**src/rtl/morse_pkg.sv**
```systemverilog
// rtl/morse_pkg.sv - shared types, timing constants and ASCII-to-Morse encoder
//
// Purpose:
//   Types and helpers shared by the Morse keyer sources.
//   code_t  : {len[2:0], pat[4:0]}. The low len bits of pat hold the elements,
//             MSB-first, 1 = dash.
//   state_t : keyer sequencing states.
//   ascii_to_morse() : case-folding encoder. ' ' gives CODE_WORD_SPACE and any
//             other unsupported code gives CODE_INVALID.
// Ports: none (package).

package morse_pkg;

  typedef struct packed {
    logic [2:0] len;
    logic [4:0] pat;
  } code_t;

  typedef enum logic [2:0] {
    S_IDLE,
    S_LOAD,
    S_MARK,
    S_SPACE,
    S_CHAR_GAP,
    S_WORD_GAP
  } state_t;

  // Both special codes use len = 0, which no printable character can produce.
  // The pattern bits tell the two codes apart.
  localparam code_t CODE_WORD_SPACE = '{len: 3'd0, pat: 5'b11111};
  localparam code_t CODE_INVALID    = '{len: 3'd0, pat: 5'b00000};

  localparam int DOT_UNITS      = 1;
  localparam int DASH_UNITS     = 3;
  localparam int SPACE_UNITS    = 1;
  localparam int CHAR_GAP_UNITS = 3;
  localparam int WORD_GAP_UNITS = 4;

  function automatic code_t ascii_to_morse(input logic [7:0] ch);
    logic [7:0] c;
    logic [3:0] d;
    code_t      code;
    c    = ch;
    code = CODE_INVALID;
    if (c >= 8'h61 && c <= 8'h7a) c = c - 8'h20;
    d = c[3:0];
    if (c == 8'h20) begin
      code = CODE_WORD_SPACE;
    end else if (c >= 8'h30 && c <= 8'h39) begin
      // Digits 0-5 are d leading dots followed by dashes.
      // Digits 6-9 are (d-5) leading dashes followed by dots.
      code.len = 3'd5;
      if (d <= 4'd5) code.pat = 5'b11111 >> d;
      else           code.pat = ~(5'b11111 >> (d - 4'd5));
    end else begin
      case (c)
        "A": code = '{3'd2, 5'b00001};
        "B": code = '{3'd4, 5'b01000};
        "C": code = '{3'd4, 5'b01010};
        "D": code = '{3'd3, 5'b00100};
        "E": code = '{3'd1, 5'b00000};
        "F": code = '{3'd4, 5'b00010};
        "G": code = '{3'd3, 5'b00110};
        "H": code = '{3'd4, 5'b00000};
        "I": code = '{3'd2, 5'b00000};
        "J": code = '{3'd4, 5'b00111};
        "K": code = '{3'd3, 5'b00101};
        "L": code = '{3'd4, 5'b00100};
        "M": code = '{3'd2, 5'b00011};
        "N": code = '{3'd2, 5'b00010};
        "O": code = '{3'd3, 5'b00111};
        "P": code = '{3'd4, 5'b00110};
        "Q": code = '{3'd4, 5'b01101};
        "R": code = '{3'd3, 5'b00010};
        "S": code = '{3'd3, 5'b00000};
        "T": code = '{3'd1, 5'b00001};
        "U": code = '{3'd3, 5'b00001};
        "V": code = '{3'd4, 5'b00001};
        "W": code = '{3'd3, 5'b00011};
        "X": code = '{3'd4, 5'b01001};
        "Y": code = '{3'd4, 5'b01011};
        "Z": code = '{3'd4, 5'b01100};
        default: code = CODE_INVALID;
      endcase
    end
    return code;
  endfunction

endpackage

```
**src/rtl/morse_fifo.sv**
```systemverilog
// rtl/morse_fifo.sv - synchronous FIFO with flush for the Morse keyer
//
// Purpose:
//   Single-clock queue with first-word fall-through reads. rd_data always shows
//   the head entry. A read and a write in the same cycle are both honoured.
//   flush empties the queue on the next edge and takes priority over both.
// Ports:
//   clk     in   1      clock
//   rst_n   in   1      asynchronous active-low reset
//   flush   in   1      synchronous clear
//   wr_data in   WIDTH  data to enqueue
//   wr_en   in   1      enqueue request (ignored when full)
//   rd_en   in   1      dequeue request (ignored when empty)
//   rd_data out  WIDTH  head entry
//   full    out  1      DEPTH entries held
//   empty   out  1      no entries held

module morse_fifo #(
  parameter int DEPTH = 8,
  parameter int WIDTH = 8
) (
  input  logic             clk,
  input  logic             rst_n,
  input  logic             flush,
  input  logic [WIDTH-1:0] wr_data,
  input  logic             wr_en,
  input  logic             rd_en,
  output logic [WIDTH-1:0] rd_data,
  output logic             full,
  output logic             empty
);

  localparam int AW = $clog2(DEPTH);

  logic [WIDTH-1:0] mem [DEPTH];
  // The extra MSB on each pointer separates the full state from the empty state.
  logic [AW:0]      wr_ptr;
  logic [AW:0]      rd_ptr;
  logic             do_wr;
  logic             do_rd;

  assign do_wr = wr_en && !full && !flush;
  assign do_rd = rd_en && !empty && !flush;

  always_ff @(posedge clk) begin
    if (do_wr) mem[wr_ptr[AW-1:0]] <= wr_data;
  end

  always_ff @(posedge clk or negedge rst_n) begin
    if (!rst_n) begin
      wr_ptr <= '0;
      rd_ptr <= '0;
    end else if (flush) begin
      wr_ptr <= '0;
      rd_ptr <= '0;
    end else begin
      if (do_wr) wr_ptr <= wr_ptr + (AW+1)'(1);
      if (do_rd) rd_ptr <= rd_ptr + (AW+1)'(1);
    end
  end

  assign empty   = (wr_ptr == rd_ptr);
  assign full    = (wr_ptr[AW] != rd_ptr[AW]) && (wr_ptr[AW-1:0] == rd_ptr[AW-1:0]);
  assign rd_data = mem[rd_ptr[AW-1:0]];

endmodule

```
**src/rtl/morse_rgb_player.sv**
```systemverilog
// rtl/morse_rgb_player.sv - buffered Morse keyer driving an RGB LED
//
// Purpose:
//   Queues ASCII characters and keys them with standard Morse timing.
//   Green lights during a dot and blue during a dash. Red shows that the queue
//   is full.
//   Optional build macro MORSE_FARNSWORTH_EN: the inter-character and word gaps
//   are timed in GAP_UNIT_US units. Marks and intra-character spaces stay on
//   UNIT_US.
// Ports:
//   i_clk        in   1  system clock
//   i_rst_n      in   1  asynchronous active-low reset
//   i_char       in   8  ASCII character
//   i_char_valid in   1  character valid; transfer when valid && o_ready
//   o_ready      out  1  queue not full
//   i_abort      in   1  synchronous flush and stop
//   o_busy       out  1  queue non-empty or element/gap in progress
//   o_key        out  1  Morse key (1 = mark)
//   o_led_r      out  1  queue full
//   o_led_g      out  1  dot mark
//   o_led_b      out  1  dash mark

module morse_rgb_player
  import morse_pkg::*;
#(
  parameter int CLK_HZ      = 24000000,
  parameter int UNIT_US     = 60000,
  parameter int GAP_UNIT_US = 180000,
  parameter int FIFO_DEPTH  = 8
) (
  input  logic       i_clk,
  input  logic       i_rst_n,
  input  logic [7:0] i_char,
  input  logic       i_char_valid,
  output logic       o_ready,
  input  logic       i_abort,
  output logic       o_busy,
  output logic       o_key,
  output logic       o_led_r,
  output logic       o_led_g,
  output logic       o_led_b
);

  localparam int CYC_PER_US = CLK_HZ / 1000000;
  localparam int UNIT_CYC   = CYC_PER_US * UNIT_US;
  localparam int GAP_CYC    = CYC_PER_US * GAP_UNIT_US;
  // The prescaler is wide enough for either unit length in every build.
  localparam int MAX_CYC    = (GAP_CYC > UNIT_CYC) ? GAP_CYC : UNIT_CYC;
  localparam int CNT_W      = (MAX_CYC > 1) ? $clog2(MAX_CYC) : 1;

  localparam logic [CNT_W-1:0] UNIT_LAST = CNT_W'(UNIT_CYC - 1);
`ifdef MORSE_FARNSWORTH_EN
  localparam logic [CNT_W-1:0] GAP_LAST  = CNT_W'(GAP_CYC - 1);
`endif

  state_t           state;
  state_t           next_state;
  logic [7:0]       fifo_data;
  logic             fifo_full;
  logic             fifo_empty;
  logic             pop;
  code_t            code;

  // The current element is always shreg[4]. The register shifts left as each
  // mark completes.
  logic [4:0]       shreg;
  logic [2:0]       elem_left;
  logic [CNT_W-1:0] pre_cnt;
  logic [2:0]       unit_cnt;
  logic [CNT_W-1:0] term_last;
  logic [2:0]       units;
  logic             timed;
  logic             elem_done;

  logic             key_q;
  logic             led_g_q;
  logic             led_b_q;
  logic             busy_q;

  morse_fifo #(
    .DEPTH (FIFO_DEPTH),
    .WIDTH (8)
  ) u_fifo (
    .clk     (i_clk),
    .rst_n   (i_rst_n),
    .flush   (i_abort),
    .wr_data (i_char),
    .wr_en   (i_char_valid),
    .rd_en   (pop),
    .rd_data (fifo_data),
    .full    (fifo_full),
    .empty   (fifo_empty)
  );

  assign code = ascii_to_morse(fifo_data);

  // Length of the current element in units, and the prescaler terminal count
  // for the current state.
  always_comb begin
    units     = 3'(SPACE_UNITS);
    term_last = UNIT_LAST;
    timed     = 1'b0;
    case (state)
      S_MARK: begin
        units = shreg[4] ? 3'(DASH_UNITS) : 3'(DOT_UNITS);
        timed = 1'b1;
      end
      S_SPACE: begin
        units = 3'(SPACE_UNITS);
        timed = 1'b1;
      end
      S_CHAR_GAP: begin
        units = 3'(CHAR_GAP_UNITS);
        timed = 1'b1;
`ifdef MORSE_FARNSWORTH_EN
        term_last = GAP_LAST;
`endif
      end
      S_WORD_GAP: begin
        units = 3'(WORD_GAP_UNITS);
        timed = 1'b1;
`ifdef MORSE_FARNSWORTH_EN
        term_last = GAP_LAST;
`endif
      end
      default: ;
    endcase
  end

  assign elem_done = timed && (pre_cnt == term_last) && (unit_cnt == units - 3'd1);

  always_comb begin
    next_state = state;
    pop        = 1'b0;
    if (i_abort) begin
      next_state = S_IDLE;
    end else begin
      case (state)
        S_IDLE: if (!fifo_empty) next_state = S_LOAD;
        S_LOAD: begin
          if (fifo_empty) begin
            next_state = S_IDLE;
          end else begin
            pop = 1'b1;
            // Unsupported characters are dropped here and the next entry is
            // loaded on the following cycle.
            if (code == CODE_WORD_SPACE)   next_state = S_WORD_GAP;
            else if (code.len == 3'd0)     next_state = S_LOAD;
            else                           next_state = S_MARK;
          end
        end
        S_MARK: begin
          if (elem_done) next_state = (elem_left == 3'd0) ? S_CHAR_GAP : S_SPACE;
        end
        S_SPACE: if (elem_done) next_state = S_MARK;
        S_CHAR_GAP, S_WORD_GAP: begin
          if (elem_done) next_state = fifo_empty ? S_IDLE : S_LOAD;
        end
        default: next_state = S_IDLE;
      endcase
    end
  end

  always_ff @(posedge i_clk or negedge i_rst_n) begin
    if (!i_rst_n) begin
      state     <= S_IDLE;
      shreg     <= '0;
      elem_left <= '0;
      pre_cnt   <= '0;
      unit_cnt  <= '0;
    end else begin
      state <= next_state;

      // The prescaler restarts on every state change, so each element or gap
      // lasts exactly units * (term_last + 1) cycles.
      if (state != next_state || !timed) begin
        pre_cnt  <= '0;
        unit_cnt <= '0;
      end else if (pre_cnt == term_last) begin
        pre_cnt  <= '0;
        unit_cnt <= unit_cnt + 3'd1;
      end else begin
        pre_cnt  <= pre_cnt + CNT_W'(1);
      end

      if (state == S_LOAD && pop) begin
        shreg     <= code.pat << (3'd5 - code.len);
        elem_left <= code.len - 3'd1;
      end else if (state == S_MARK && next_state == S_SPACE) begin
        shreg     <= shreg << 1;
        elem_left <= elem_left - 3'd1;
      end
    end
  end

  // The key, LED and busy outputs are registered one cycle behind the state.
  // An abort clears them on the same edge that forces the state to IDLE.
  always_ff @(posedge i_clk or negedge i_rst_n) begin
    if (!i_rst_n) begin
      key_q   <= 1'b0;
      led_g_q <= 1'b0;
      led_b_q <= 1'b0;
      busy_q  <= 1'b0;
    end else begin
      key_q   <= !i_abort && (state == S_MARK);
      led_g_q <= !i_abort && (state == S_MARK) && !shreg[4];
      led_b_q <= !i_abort && (state == S_MARK) && shreg[4];
      busy_q  <= !i_abort && ((state != S_IDLE) || !fifo_empty);
    end
  end

  assign o_key   = key_q;
  assign o_led_g = led_g_q;
  assign o_led_b = led_b_q;
  assign o_busy  = busy_q;
  assign o_ready = !fifo_full;
  assign o_led_r = fifo_full;

endmodule

```
**config.mk**
```make
export PLATFORM = ihp-sg13g2
export DESIGN_NAME = morse_rgb_player
export DESIGN_NICKNAME = d
export VERILOG_FILES = /design/src/rtl/morse_pkg.sv /design/src/rtl/morse_fifo.sv /design/src/rtl/morse_rgb_player.sv
export SDC_FILE = /design/constraint.sdc
export NUM_CORES = 1
export LEC_CHECK = 0
export BUFFER_PORTS_ARGS = -buffer_cell sg13g2_buf_2
export CAP_MARGIN = 25
export CORE_MARGIN = 25
export CORE_UTILIZATION = 30
export CTS_BUF_LIST = sg13g2_buf_4
export DETAILED_ROUTE_END_ITERATION = 12
export GPL_ROUTABILITY_DRIVEN = 1
export PLACE_DENSITY = 0.53
export SLEW_MARGIN = 40
export SYNTH_ARGS = -nofsm -noshare
export SYNTH_HDL_FRONTEND = slang
export SYNTH_HIERARCHICAL = 1
export SYNTH_SLANG_ARGS = --single-unit
```
**constraint.sdc**
```tcl
create_clock -name i_clk -period 5.1 [get_ports i_clk]
set_input_delay 0.255 -clock i_clk [delete_from_list [all_inputs] [get_ports i_clk]]
set_output_delay 0.255 -clock i_clk [all_outputs]
set_load 0.01 [all_outputs]
```
==> impl.org, run 1 <==
** Synth
- The share of synthesized area in the top cell type comes to 0.4829.
- Sorting the synthesized cells by area gives the leading types as sg13g2_dfrbpq_1 48%, sg13g2_mux2_1 12%, sg13g2_mux4_1 5.3%.
- Cell count after synthesis :: 605
- Of the synthesized area, sequential elements account for 0.4829.
- Number of synthesized register bits :: 113
- The most used flip-flop cell after synthesis is sg13g2_dfrbpq_1.
- Cell taking the most area after synthesis :: sg13g2_dfrbpq_1
- By count the netlist is led by 113 x sg13g2_dfrbpq_1, 77 x sg13g2_mux2_1, 53 x sg13g2_nor2_1.
- After synthesis the cells add up to 0.01146 sq mm.
- The Yosys step of the flow raised 4 warnings.
- Average cell area after synthesis :: 18.95 sq um
- Yosys instantiated no cell more often than sg13g2_dfrbpq_1.
- The netlist uses 34 different library cells.

** Die
- After floorplanning, the core was divided into 51 placement rows.
- For this configuration, the core starts out at a cell density of 0.3051.
- Die Footprint :: 0.06026 sq mm
- Tap insertion was completed with 0 tapcells.
- In this run the vertical extent of the chip is 245.5 um.
- Floorplan core area :: 0.03757 sq mm
- I/O pins :: 18
- Die extent in x :: 245.5 um

** Timing
- The max-fanout violation count came to 1.
- Dividing the final minimum period by the clock period gives 0.5118.
- Number of failing setup endpoints in the final timing report :: 0
- Based on the critical path, the design can be clocked at up to 383.1 MHz.
- In the final timing run, aggregate negative setup slack is 0 ns.
- Hold timing on the final database bottoms out at a slack of 0.06906 ns.
- The clock arrives with 0.01861 ns of skew.
- In this run the tightest slew margin relative to its limit is 0.7398.
- Unrepaired setup endpoints after global routing :: false
- Fin crit period :: 2.610 ns
- Final Hold Violating Endpoints :: 0
- Max-slew violation count :: 0
- Slew at the pin with the worst max-slew slack :: 0.6525 ns

** Drt
- Remaining DRCs :: 0
- The final layout contains routed wiring with a total length of 19980 um.
- Dividing the detail-routed wire length by the instance count gives 26.50 um.
- Via count of the routed design :: 4679
- In this run the remaining antenna-violating nets after routing total 0.
- The first TritonRoute pass finished after 4 iterations.
- In this run, the number of DRC markers left after iteration 0 of detailed routing was 213.
- Dividing the detail-routed via count by the number of cells gives 6.206.

** Power
- Power share of the clock group :: 0.271
- Internal power comes to 1832 uW.
- Leakage Power :: 1.597 uW
- Dividing total power by cell area gives a power density of 180.3 mW/mm^2.
- Sequential fraction of design power :: 0.588
- Total power draw :: 2306 uW
- Share of total power in combinational logic :: 0.141
- Net switching power :: 472.8 uW
- Across the VDD grid, the largest voltage drop is 1484 uV.
- Sw Share :: 0.2050

** Setup path
- Critical path class :: flop to flop
- Worst-case register-to-register setup slack :: 2.49 ns
- In this run the worst path has a maximum fanout of 7.
- Launch instance of the worst register-to-register path :: u_fifo/rd_ptr[0]
- Crit path capture type :: flop
- Reg-to-reg critical path endpoint :: shreg[4]
- Data on the critical path is required at its endpoint by 5.36 ns.
- STA classifies the critical path startpoint as a flop.
- For the worst setup path, the data arrival time is 2.87 ns.
- Cell depth of the worst flop-to-flop path :: 13

** Global route
- Total global routing overflow :: 0
- The number of global-route vias before repair was 5118.
- Largest net degree at the start of global routing :: 17
- Global-route usage over all layers :: 0.04498
- Global-route wire length before repair :: 32400 um
- Number of antenna violations at the first check in global routing :: 0

** Placed design
- Instance area after placement :: 0.01200 sq mm
- Buffers placed on the I/O ports in this run total 17.
- Weighted congestion reported at the end of routability-driven placement :: 0.4531
- Detailed placement finished with a half-perimeter wire length of 14260 um.

** Run
- Number of violations of the max-capacitance limit :: 0

** Final layout
- Net total in the final layout :: 753
- The multi-input combinational cells in the finished layout cover a total of 0.005441 sq mm.
- Relative area change from synthesis to final layout :: 11.62%
- Post-route cell area :: 0.01280 sq mm
- Number of filler instances in the final layout :: 2436
- Flip-flop and latch area :: 0.005536 sq mm
- N_diodes :: 0
- Share of post-route cells with drive strength above 1 :: 0.09416

** CTS
- Hold-fix buffer count after cts :: 0
- The clock drives 113 sinks.
- Clock Latency Late Sink :: 0.39 ns
- Inserted Clock Buffers :: 49
- The H-tree was split into 5 levels.
- Gates resized during post-CTS repair numbered 0.
- CTS tree :: done
- In this run the post-CTS setup repair buffer count came out at 0.
- Clk buf depth :: 3
- CTS placed an instance of sg13g2_buf_4 at the clock tree root.
- After clock tree synthesis, the clock-pin slew on the worst setup and hold paths is 0.04 ns.

** Hold path
- Sink of the worst hold path :: o_busy
- Hold Path Stages :: 2
- Worst min-delay path category :: input port to flop
- Origin of the worst min-delay path :: i_abort

** Run status
- The checks that failed: fanout limit.
- The flow ran to the end, but the final reports show violations.
-- logic make-up (layout without fill, tap and decap cells) --
kind of cell,Yosys count,in the layout,share of synthesized area
simple gates,218,218,0.1770
flops,113,113,0.4829
mux,93,93,0.1751
compound gates,89,89,0.07830
buf+inv,56,142,0.04179
xor+xnor,35,35,0.04432
other cells,1,64,0.0006331
-- routing by layer --
| layer | up-vias | track usage | routed length, um |
|---|---|---|---|
| Metal5 | - | 0 | 0 |
| Metal4 | 0 | 0 | 744 |
| Metal3 | 80 | 0.07654 | 9220 |
| Metal2 | 2114 | 0.1062 | 10020 |
| Metal1 | 2485 | - | - |
-- final cells by class --
cell class | instances | area share
Clock buffer | 49 | 0.05559
Clock inverter | 15 | 0.006381
Inverter | 20 | 0.008508
Multi-Input combinational cell | 435 | 0.4253
Sequential cell | 113 | 0.4326
Tie cell | 64 | 0.03630
Timing Repair Buffer | 58 | 0.03531
-- flip-flops by register name, summed over array words and instances, names as in the netlist, 3 cells and up --
register and flops:
elem_left 3, pre_cnt 23, shreg 5, state 3, u_fifo/mem 64, u_fifo/rd_ptr 4
u_fifo/wr_ptr 4, unit_cnt 3
-- stage by stage --
step,setup WS [ns],std cells,utilization
final,2.490,754,0.3406
after floorplan,2.823,668,-
after detailed placement,2.508,690,0.3195
after CTS,2.485,754,0.3406
after global routing,2.223,754,0.3406
after global placement,2.589,690,0.3195
-- cells in the final DEF (no fill, tap or decap), types with 19 or more instances in the layout --
| cell type | n |
|---|---|
| sg13g2_tiehi | 64 |
| sg13g2_inv_1 | 35 |
| sg13g2_buf_1 | 41 |
| sg13g2_a21oi_1 | 26 |
| sg13g2_nand2_1 | 26 |
| sg13g2_nand2b_1 | 19 |
| sg13g2_dfrbpq_1 | 113 |
| sg13g2_mux2_1 | 77 |
| sg13g2_nor2_1 | 53 |
| sg13g2_nand3_1 | 22 |
| sg13g2_o21ai_1 | 33 |
| sg13g2_buf_4 | 49 |
-- power groups by stage --
stage	clock, uW	sequential [uW]	combinational [uW]
final	626	1360	325
after global routing	682	1360	364
after CTS	635	1360	325
after detailed placement	0	1370	323
after global placement	0	1370	328
after floorplan	0	1360	256
-- critical path, cell delays in order, from the launching register on --
cell and delay [ns]:
sg13g2_dfrbpq_1 0.22, sg13g2_buf_1 0.22, sg13g2_buf_1 0.25, sg13g2_buf_1 0.25, sg13g2_mux4_1 0.18, sg13g2_mux2_1 0.18, sg13g2_nor2_1 0.21, sg13g2_a22oi_1 0.19
sg13g2_o21ai_1 0.23, sg13g2_buf_1 0.18, sg13g2_a21o_1 0.11, sg13g2_and2_1 0.09, sg13g2_a21oi_1 0.06, sg13g2_mux2_1 0.11
-- worst max path at each step --
stage | start | endpoint | slack (ns)
finish | u_fifo/rd_ptr[0] | shreg[4] | 2.49
global route | u_fifo/rd_ptr[0] | shreg[4] | 2.22
CTS | u_fifo/rd_ptr[0] | shreg[4] | 2.48
detailed placement | u_fifo/rd_ptr[0] | shreg[4] | 2.51
global placement | u_fifo/rd_ptr[0] | shreg[4] | 2.59
floorplan | u_fifo/rd_ptr[2] | shreg[3] | 2.82
No activity file was read; power rests on OpenSTA's default activity.
==> run 2, diff against run 1 <==
PLACE_DENSITY = 0.55   (was 0.53)
clock period = 2.1 ns   (was 5.1 ns; I/O delays follow)
==> impl.org, run 2 (synthesis gave the netlist of run 1 again) <==
** Final layout
- Fin cells :: 791 (+4.9%)
- N_diodes :: 0 (unchanged)
- The share of post-route cells with drive strength above 1 is 0.1113 (+0.01709).
- Most frequent standard cell in the layout excluding fill and tap cells :: sg13g2_dfrbpq_1
- Net total in the final layout :: 790 (+4.9%)
- The top cell types in the final layout, fill and taps aside, are 112 x sg13g2_dfrbpq_1, 75 x sg13g2_mux2_1, 64 x sg13g2_tiehi.
- The cell area after layout is 0.01323 sq mm (+3.4%).
- Relative area change from synthesis to final layout :: 15.43%
- The flip-flop count of the largest register, all copies and words added came to 64 (unchanged).

** Setup path
- The critical path is of the flop to flop type.
- The worst register-to-register path begins at u_fifo/rd_ptr[2].
- In this run the worst setup path begins at u_fifo/rd_ptr[2].
- Longest individual stage delay on the worst path :: 0.26 ns (about the same)
- STA classifies the critical path endpoint as a flop.
- Maximum fanout count along the critical path :: 7 (unchanged)
- The arrival time reported for the critical path endpoint is 2.25 ns (-0.62 ns).
- Required time reported for the critical path endpoint :: 2.36 ns (-3.00 ns)
- Startpoint type of the worst setup path :: flop
- The signal on the critical path passes through buf_8 -> buf_1 -> mux4_1 -> mux2_1 -> nor2_1 -> buf_2 -> nand2_1 -> a221oi_1 -> a21oi_1 -> a21o_1 -> o21ai_1 -> a22oi_1.
- For this design, the slowest cell found on the critical path is sg13g2_mux4_1.

** Timing
- The number of hold violations in the final report is 0 (unchanged).
- Slew at the pin with the worst max-slew slack :: 0.4459 ns (-0.2066 ns)
- Clock skew after layout :: 0.01035 ns (-0.008259 ns)
- The max-fanout violation count was 1 (unchanged).
- Hold Slack :: 0.2645 ns (+0.1954 ns)
- Setup repair after global routing left no endpoint under its margin.
- The post-route worst setup slack came to 0.1092 ns (-2.381 ns).
- Max transition margin :: 0.8222 (+0.08240)
- Final cycle utilization of the critical path :: 0.9480 (+0.4362)
- The maximum operating frequency is 502.3 MHz (+31%).
- Max-slew violation count :: 0 (unchanged)
- Number of failing setup endpoints in the final timing report :: 0 (unchanged)
- Fin crit period :: 1.991 ns (-0.6194 ns)

** Die
- Initial core utilization :: 0.3051 (unchanged)
- Die extent in x :: 245.5 um (unchanged)
- The count of standard-cell rows is 51 (unchanged).
- The I/O pin total was 18 (unchanged).
- Floorplan core area :: 0.03757 sq mm (unchanged)
- The floorplan die area was 0.06026 sq mm (unchanged).
- The number of tap cells added at floorplan was 0 (unchanged).
- The chip height is 245.5 um (unchanged).

** Power
- The relative contribution of sequential cells to total power is 0.589 (about the same).
- The total power consumption of the routed design was 5604 uW (+140%).
- Leakage Power :: 1.575 uW (-1.4%)
- The net switching power figure was 1123 uW (+140%).
- The cell area power density came to 423.5 mW/mm^2 (+130%).
- The design internal power was 4479 uW (+140%).
- The share of total power in the clock network was 0.264 (-0.007).
- Share of total power in combinational logic :: 0.147 (+0.006)
- Worst-case vdd ir drop :: 3855 uV (+160%)
- Sw Share :: 0.2005 (-0.004486)

** Drt
- The number of vias in the routed layout was 4767 (+1.9%).
- The post-detailed-route via-to-cell ratio is 6.027 (-2.9%).
- First-pass iteration count of the detailed router :: 4 (unchanged)
- The final wirelength came to 19770 um (-1.0%).
- Per-cell routed wire length :: 25.00 um (-5.7%)
- The number of nets still failing antenna checks after routing came to 0 (unchanged).
- The remaining routing DRC violations is 0 (unchanged).
- The routed length on Metal4 was 236 um (-68%).
- Metal3 routed WL :: 9040 um (-2.0%)
- The detailed-routing wirelength on Metal2 was 10500 um (+4.8%).
- DRT iter0 DRCs :: 264 (+24%)

** Run
- The max-cap check violation count was 0 (unchanged).

** CTS
- Inserted Clock Buffers :: 49 (unchanged)
- The largest buffer count on any clock path is 3 (unchanged).
- CTS tree :: done
- The number of clock sinks is 113 (unchanged).
- Clock-pin slew on the worst setup and hold paths :: 0.04 ns (about the same)
- The H-tree depth reported by CTS came to 5 (unchanged).
- Master cell of the clock root buffer :: sg13g2_buf_4
- Clock Latency Late Sink :: 0.38 ns (about the same)

** Global route
- The overall track demand over capacity in global routing is 0.04430 (-0.0006729).
- Number of antenna violations at the first check in global routing :: 0 (unchanged)
- The number of global-route vias before repair is 4972 (-2.9%).
- Global-route wire length before repair :: 31950 um (-1.4%)
- The maximum number of pins on one net before global-route repair is 17 (unchanged).
- Total global routing overflow :: 0 (unchanged)

** Hold path
- Origin of the worst min-delay path :: i_abort
- The tightest min-delay check is of the input port to flop type.

** Placed design
- Instance area after placement :: 0.01220 sq mm (+1.6%)
- Pre-CTS setup slack :: 0.002660 ns (-2.505 ns)
- Weighted congestion reported at the end of routability-driven placement :: 0.4582 (+1.1%)
- Total of buffers placed on input and output ports :: 17 (unchanged)
- The number of cells after detailed placement was 710 (+2.9%).
- The sum of net half-perimeters after detailed placement was 14230 um (-0.21%).

** Run status
- The checks that failed: fanout limit.
- The run finished, with violations left.
run 2: cell count changes in the layout (fill, tap and decap cells not counted), sizes merged:
cell | before | now
buf | 107 | 133
dlygate4sd3 | 0 | 11
run 2: cell type report:
| type | instances | area (sq um) |
|---|---|---|
| Fill cell | 2420 | 24340 |
| Clock inverter | 15 | 81.65 |
| Inverter | 20 | 108.9 |
| Sequential cell | 113 | 5538 |
| Clock buffer | 49 | 711.2 |
| Tie cell | 64 | 464.5 |
| Timing Repair Buffer | 95 | 878.2 |
| Multi-Input combinational cell | 435 | 5450 |
run 2: stage by stage:
step	setup TNS, ns	util
final	0	0.3522
after floorplan	0	-
after global routing	0	0.3522
after global placement	-0.009821	0.3247
after CTS	0	0.3506
after detailed placement	0	0.3247
run 2: worst paths after layout:
check                           slack [ns]               end  depth (start not counted)
worst max register to register        0.11          shreg[3]                         12
max in group asynchronous             1.16  u_fifo/wr_ptr[3]                          5
min in group asynchronous             0.29       pre_cnt[13]                          2
worst min-delay path                  0.26            o_busy                          3
worst min register to register        0.30          shreg[3]                          2
worst max-delay path                  0.11          shreg[3]                         12
run 2: metal layers:
layer | share of wire | global-route usage | up-vias
Metal3 | 0.46 | 0.07364 | 49
Metal2 | 0.53 | 0.1068 | 2156
Metal4 | 0.012 | 0 | 0
Metal5 | 0 | 0 | -
Metal1 | - | - | 2562
run 2: power groups by stage:
stage	registers [uW]	clock network, uW	logic [uW]
4_1_cts	3300	1510	817
6_report	3300	1480	824
3_3_place_gp	3330	0	802
5_1_grt	3320	1620	924
3_5_place_dp	3330	0	800
2_1_floorplan	3290	0	621
run 2: worst max-delay path, delay by kind of cell, from the launching register on:
family          cells  cell delay (ns)
buf+inv             3             0.41
mux                 2             0.40
simple gates        2             0.23
flops               1             0.23
compound gates      5             0.61
run 2: repair_timing:
item,in CTS,in global routing
setup endpoints to repair,3,5
pin swaps,0,3
gates cloned,0,0
hold buffers,11,0
resized for setup,1,7
hold endpoints to repair,68,0
setup buffers,0,6
==> run 3, diff against run 2 <==
==> constraint.sdc (replaced) <==
create_clock -name i_clk -period 2.1 [get_ports i_clk]
set_input_delay 0.105 -clock i_clk [delete_from_list [all_inputs] [get_ports i_clk]]
set_output_delay 0.105 -clock i_clk [all_outputs]
set_load 0.05 [all_outputs]
==> impl.org, run 3 (synthesis gave the netlist of run 1 again) <==
** Drt
- DRT iter0 DRCs :: 266 (+0.76%)
- Average via count per standard cell :: 6.024 (about the same)
- Per-cell routed wire length :: 24.99 um (about the same)
- Drt total wl :: 19770 um (about the same)
- The number of vias in the routed layout came to 4765 (-0.042%).
- Count of antenna-violating nets left after detailed routing :: 0 (unchanged)
- The remaining routing DRC violations is 0 (unchanged).
- The number of search-and-repair iterations in the first detailed-routing pass is 4 (unchanged).

** CTS
- Number of H-tree branching levels :: 5 (unchanged)
- The clock transition time at the flip-flop clock pins of the worst setup and hold paths was 0.04 ns (about the same).
- Clock Latency Late Sink :: 0.38 ns (about the same)
- Clock Sinks :: 113 (unchanged)
- Master cell of the clock root buffer :: sg13g2_buf_4
- Inserted Clock Buffers :: 49 (unchanged)
- CTS tree :: done
- The largest buffer count on any clock path was 3 (unchanged).

** Timing
- Setup repair after global routing left no endpoint under its margin.
- The maximum operating frequency is 502.3 MHz (unchanged).
- Fin crit period :: 1.991 ns (-0.000001000 ns)
- Final cycle utilization of the critical path :: 0.9480 (about the same)
- The final count of negative-setup-slack endpoints is 0 (unchanged).
- Max-slew violation count :: 0 (unchanged)
- Max transition margin :: 0.8206 (-0.001550)
- The actual transition at the worst max-transition pin came to 0.4498 ns (+0.003885 ns).
- Max-fanout violation count :: 1 (unchanged)
- The number of hold violations in the final report came to 0 (unchanged).
- The worst-case clock skew is 0.01035 ns (-0.0000002000 ns).

** Global route
- Global-route usage over all layers :: 0.04430 (unchanged)
- Via count of the first global-routing pass :: 4972 (unchanged)
- The maximum number of pins on one net before global-route repair is 17 (unchanged).
- The global-route wire length before repair came to 31950 um (unchanged).
- The residual overflow from global routing is 0 (unchanged).
- The initial antenna violation count is 0 (unchanged).

** Final layout
- Post-route cell area :: 0.01323 sq mm (about the same)
- Share of post-route cells with drive strength above 1 :: 0.1125 (+0.001264)
- Most frequent standard cell in the layout excluding fill and tap cells :: sg13g2_dfrbpq_1
- Net total in the final layout :: 790 (unchanged)
- Flip-flop count of the largest register, all copies and words added :: 64 (unchanged)
- Commonest non-fill, non-tap cells in the layout :: 112 x sg13g2_dfrbpq_1, 75 x sg13g2_mux2_1, 64 x sg13g2_tiehi
- The synthesis-to-finish area growth is 15.45% (about the same).
- The final standard cell utilization of the core is 0.3523 (about the same).
- The number of standard cells in the final layout excluding fillers came to 791 (unchanged).
- N_diodes :: 0 (unchanged)
- Number of filler instances in the final layout :: 2419 (-0.041%)

** Setup path
- The maximum fanout along the worst path is 7 (unchanged).
- The required time reported for the critical path endpoint is 2.36 ns (about the same).
- Critical path class :: flop to flop
- Critical path arrival :: 2.25 ns (about the same)
- STA classifies the critical path endpoint as a flop.
- The worst setup path is launched from a flop.

** Die
- The I/O pin total is 18 (unchanged).
- The number of tap cells added at floorplan came to 0 (unchanged).
- Die extent in x :: 245.5 um (unchanged)
- The floorplan core area is 0.03757 sq mm (unchanged).
- The chip height was 245.5 um (unchanged).
- The count of standard-cell rows is 51 (unchanged).
- Initial core utilization :: 0.3051 (unchanged)
- Die Footprint :: 0.06026 sq mm (unchanged)

** Placed design
- Placed Cells incl. Taps :: 710 (unchanged)
- Weighted congestion reported at the end of routability-driven placement :: 0.4582 (unchanged)
- Instance area after placement :: 0.01220 sq mm (unchanged)
- HPWL after detailed placement :: 14230 um (unchanged)
- Total of buffers placed on input and output ports :: 17 (unchanged)

** Power
- The reported leakage power was 1.575 uW (about the same).
- The total power consumption of the routed design is 5609 uW (about the same).
- The cell area power density was 423.8 mW/mm^2 (about the same).
- The worst voltage drop across the vdd grid is 3855 uV (about the same).

** Hold path
- The min-delay analysis places its worst path in the category input port to flop.

** Run status
- Violated checks :: fanout limit
- Outcome :: finished with violations

** Run
- Number of violations of the max-capacitance limit :: 0 (unchanged)
[run 3: changes by cell type in the layout (fill, tap and decap cells not counted)]
cell and change:
sg13g2_buf_1 -1, sg13g2_buf_2 +1
[run 3: layout make-up]
type                       instances  area [sq um]  area share
tie                               64         464.5     0.03510
multi-input combinational        435          5450      0.4118
inverter                          20         108.9    0.008226
clock inverter                    15         81.65    0.006169
timing repair buffer              95         880.0     0.06649
clock buffer                      49         711.2     0.05374
sequential                       113          5538      0.4184
[run 3: per-layer routing]
layer	global-route usage	wire [um]
Metal2	0.1068	10510
Metal3	0.07364	9014
Metal4	0	238
Metal5	0	0
[run 3: power by group]
| part | internal, uW | switching, uW | total [uW] |
|---|---|---|---|
| Combinational | 397 | 432 | 829 |
| Clock | 869 | 611 | 1480 |
| Sequential | 3210 | 85.7 | 3300 |
| Total | 4480 | 1130 | 5610 |
[run 3: worst max-delay path, cell delays in order (launching register included)]
cell and delay (ns):
sg13g2_dfrbpq_1 0.23, sg13g2_buf_8 0.12, sg13g2_buf_1 0.16, sg13g2_mux4_1 0.26
sg13g2_mux2_1 0.14, sg13g2_nor2_1 0.13, sg13g2_buf_2 0.13, sg13g2_nand2_1 0.10
sg13g2_a221oi_1 0.18, sg13g2_a21oi_1 0.10, sg13g2_a21o_1 0.15, sg13g2_o21ai_1 0.10
sg13g2_a22oi_1 0.08
[run 3: worst paths after layout]
kind	start	to	slack, ns	cells past startpoint
worst min-delay path	i_abort	o_busy	0.26	3
min in group asynchronous	i_rst_n	pre_cnt[13]	0.29	2
worst max register to register	u_fifo/rd_ptr[2]	shreg[3]	0.11	12
max in group asynchronous	i_rst_n	u_fifo/wr_ptr[3]	1.16	5
worst min register to register	shreg[3]	shreg[3]	0.30	2
worst max-delay path	u_fifo/rd_ptr[2]	shreg[3]	0.11	12
[run 3: what timing repair did]
action / in CTS / in global routing
endpoints found under the hold margin: 68 / 0
pin swaps: 0 / 3
setup buffers: 0 / 6
hold buffers: 11 / 0
resized for setup: 1 / 8
setup endpoints to repair: 3 / 5
[run 3: stage by stage]
step | hold WS [ns] | setup WS (ns) | setup TNS, ns
finish | 0.2644 | 0.1092 | 0
floorplan | 0.1609 | 0.04622 | 0
global placement | 0.2831 | -0.009821 | -0.009821
CTS | 0.2384 | 0.04131 | 0
global route | 0.2347 | 0.0003710 | 0
detailed placement | 0.2847 | 0.002660 | 0
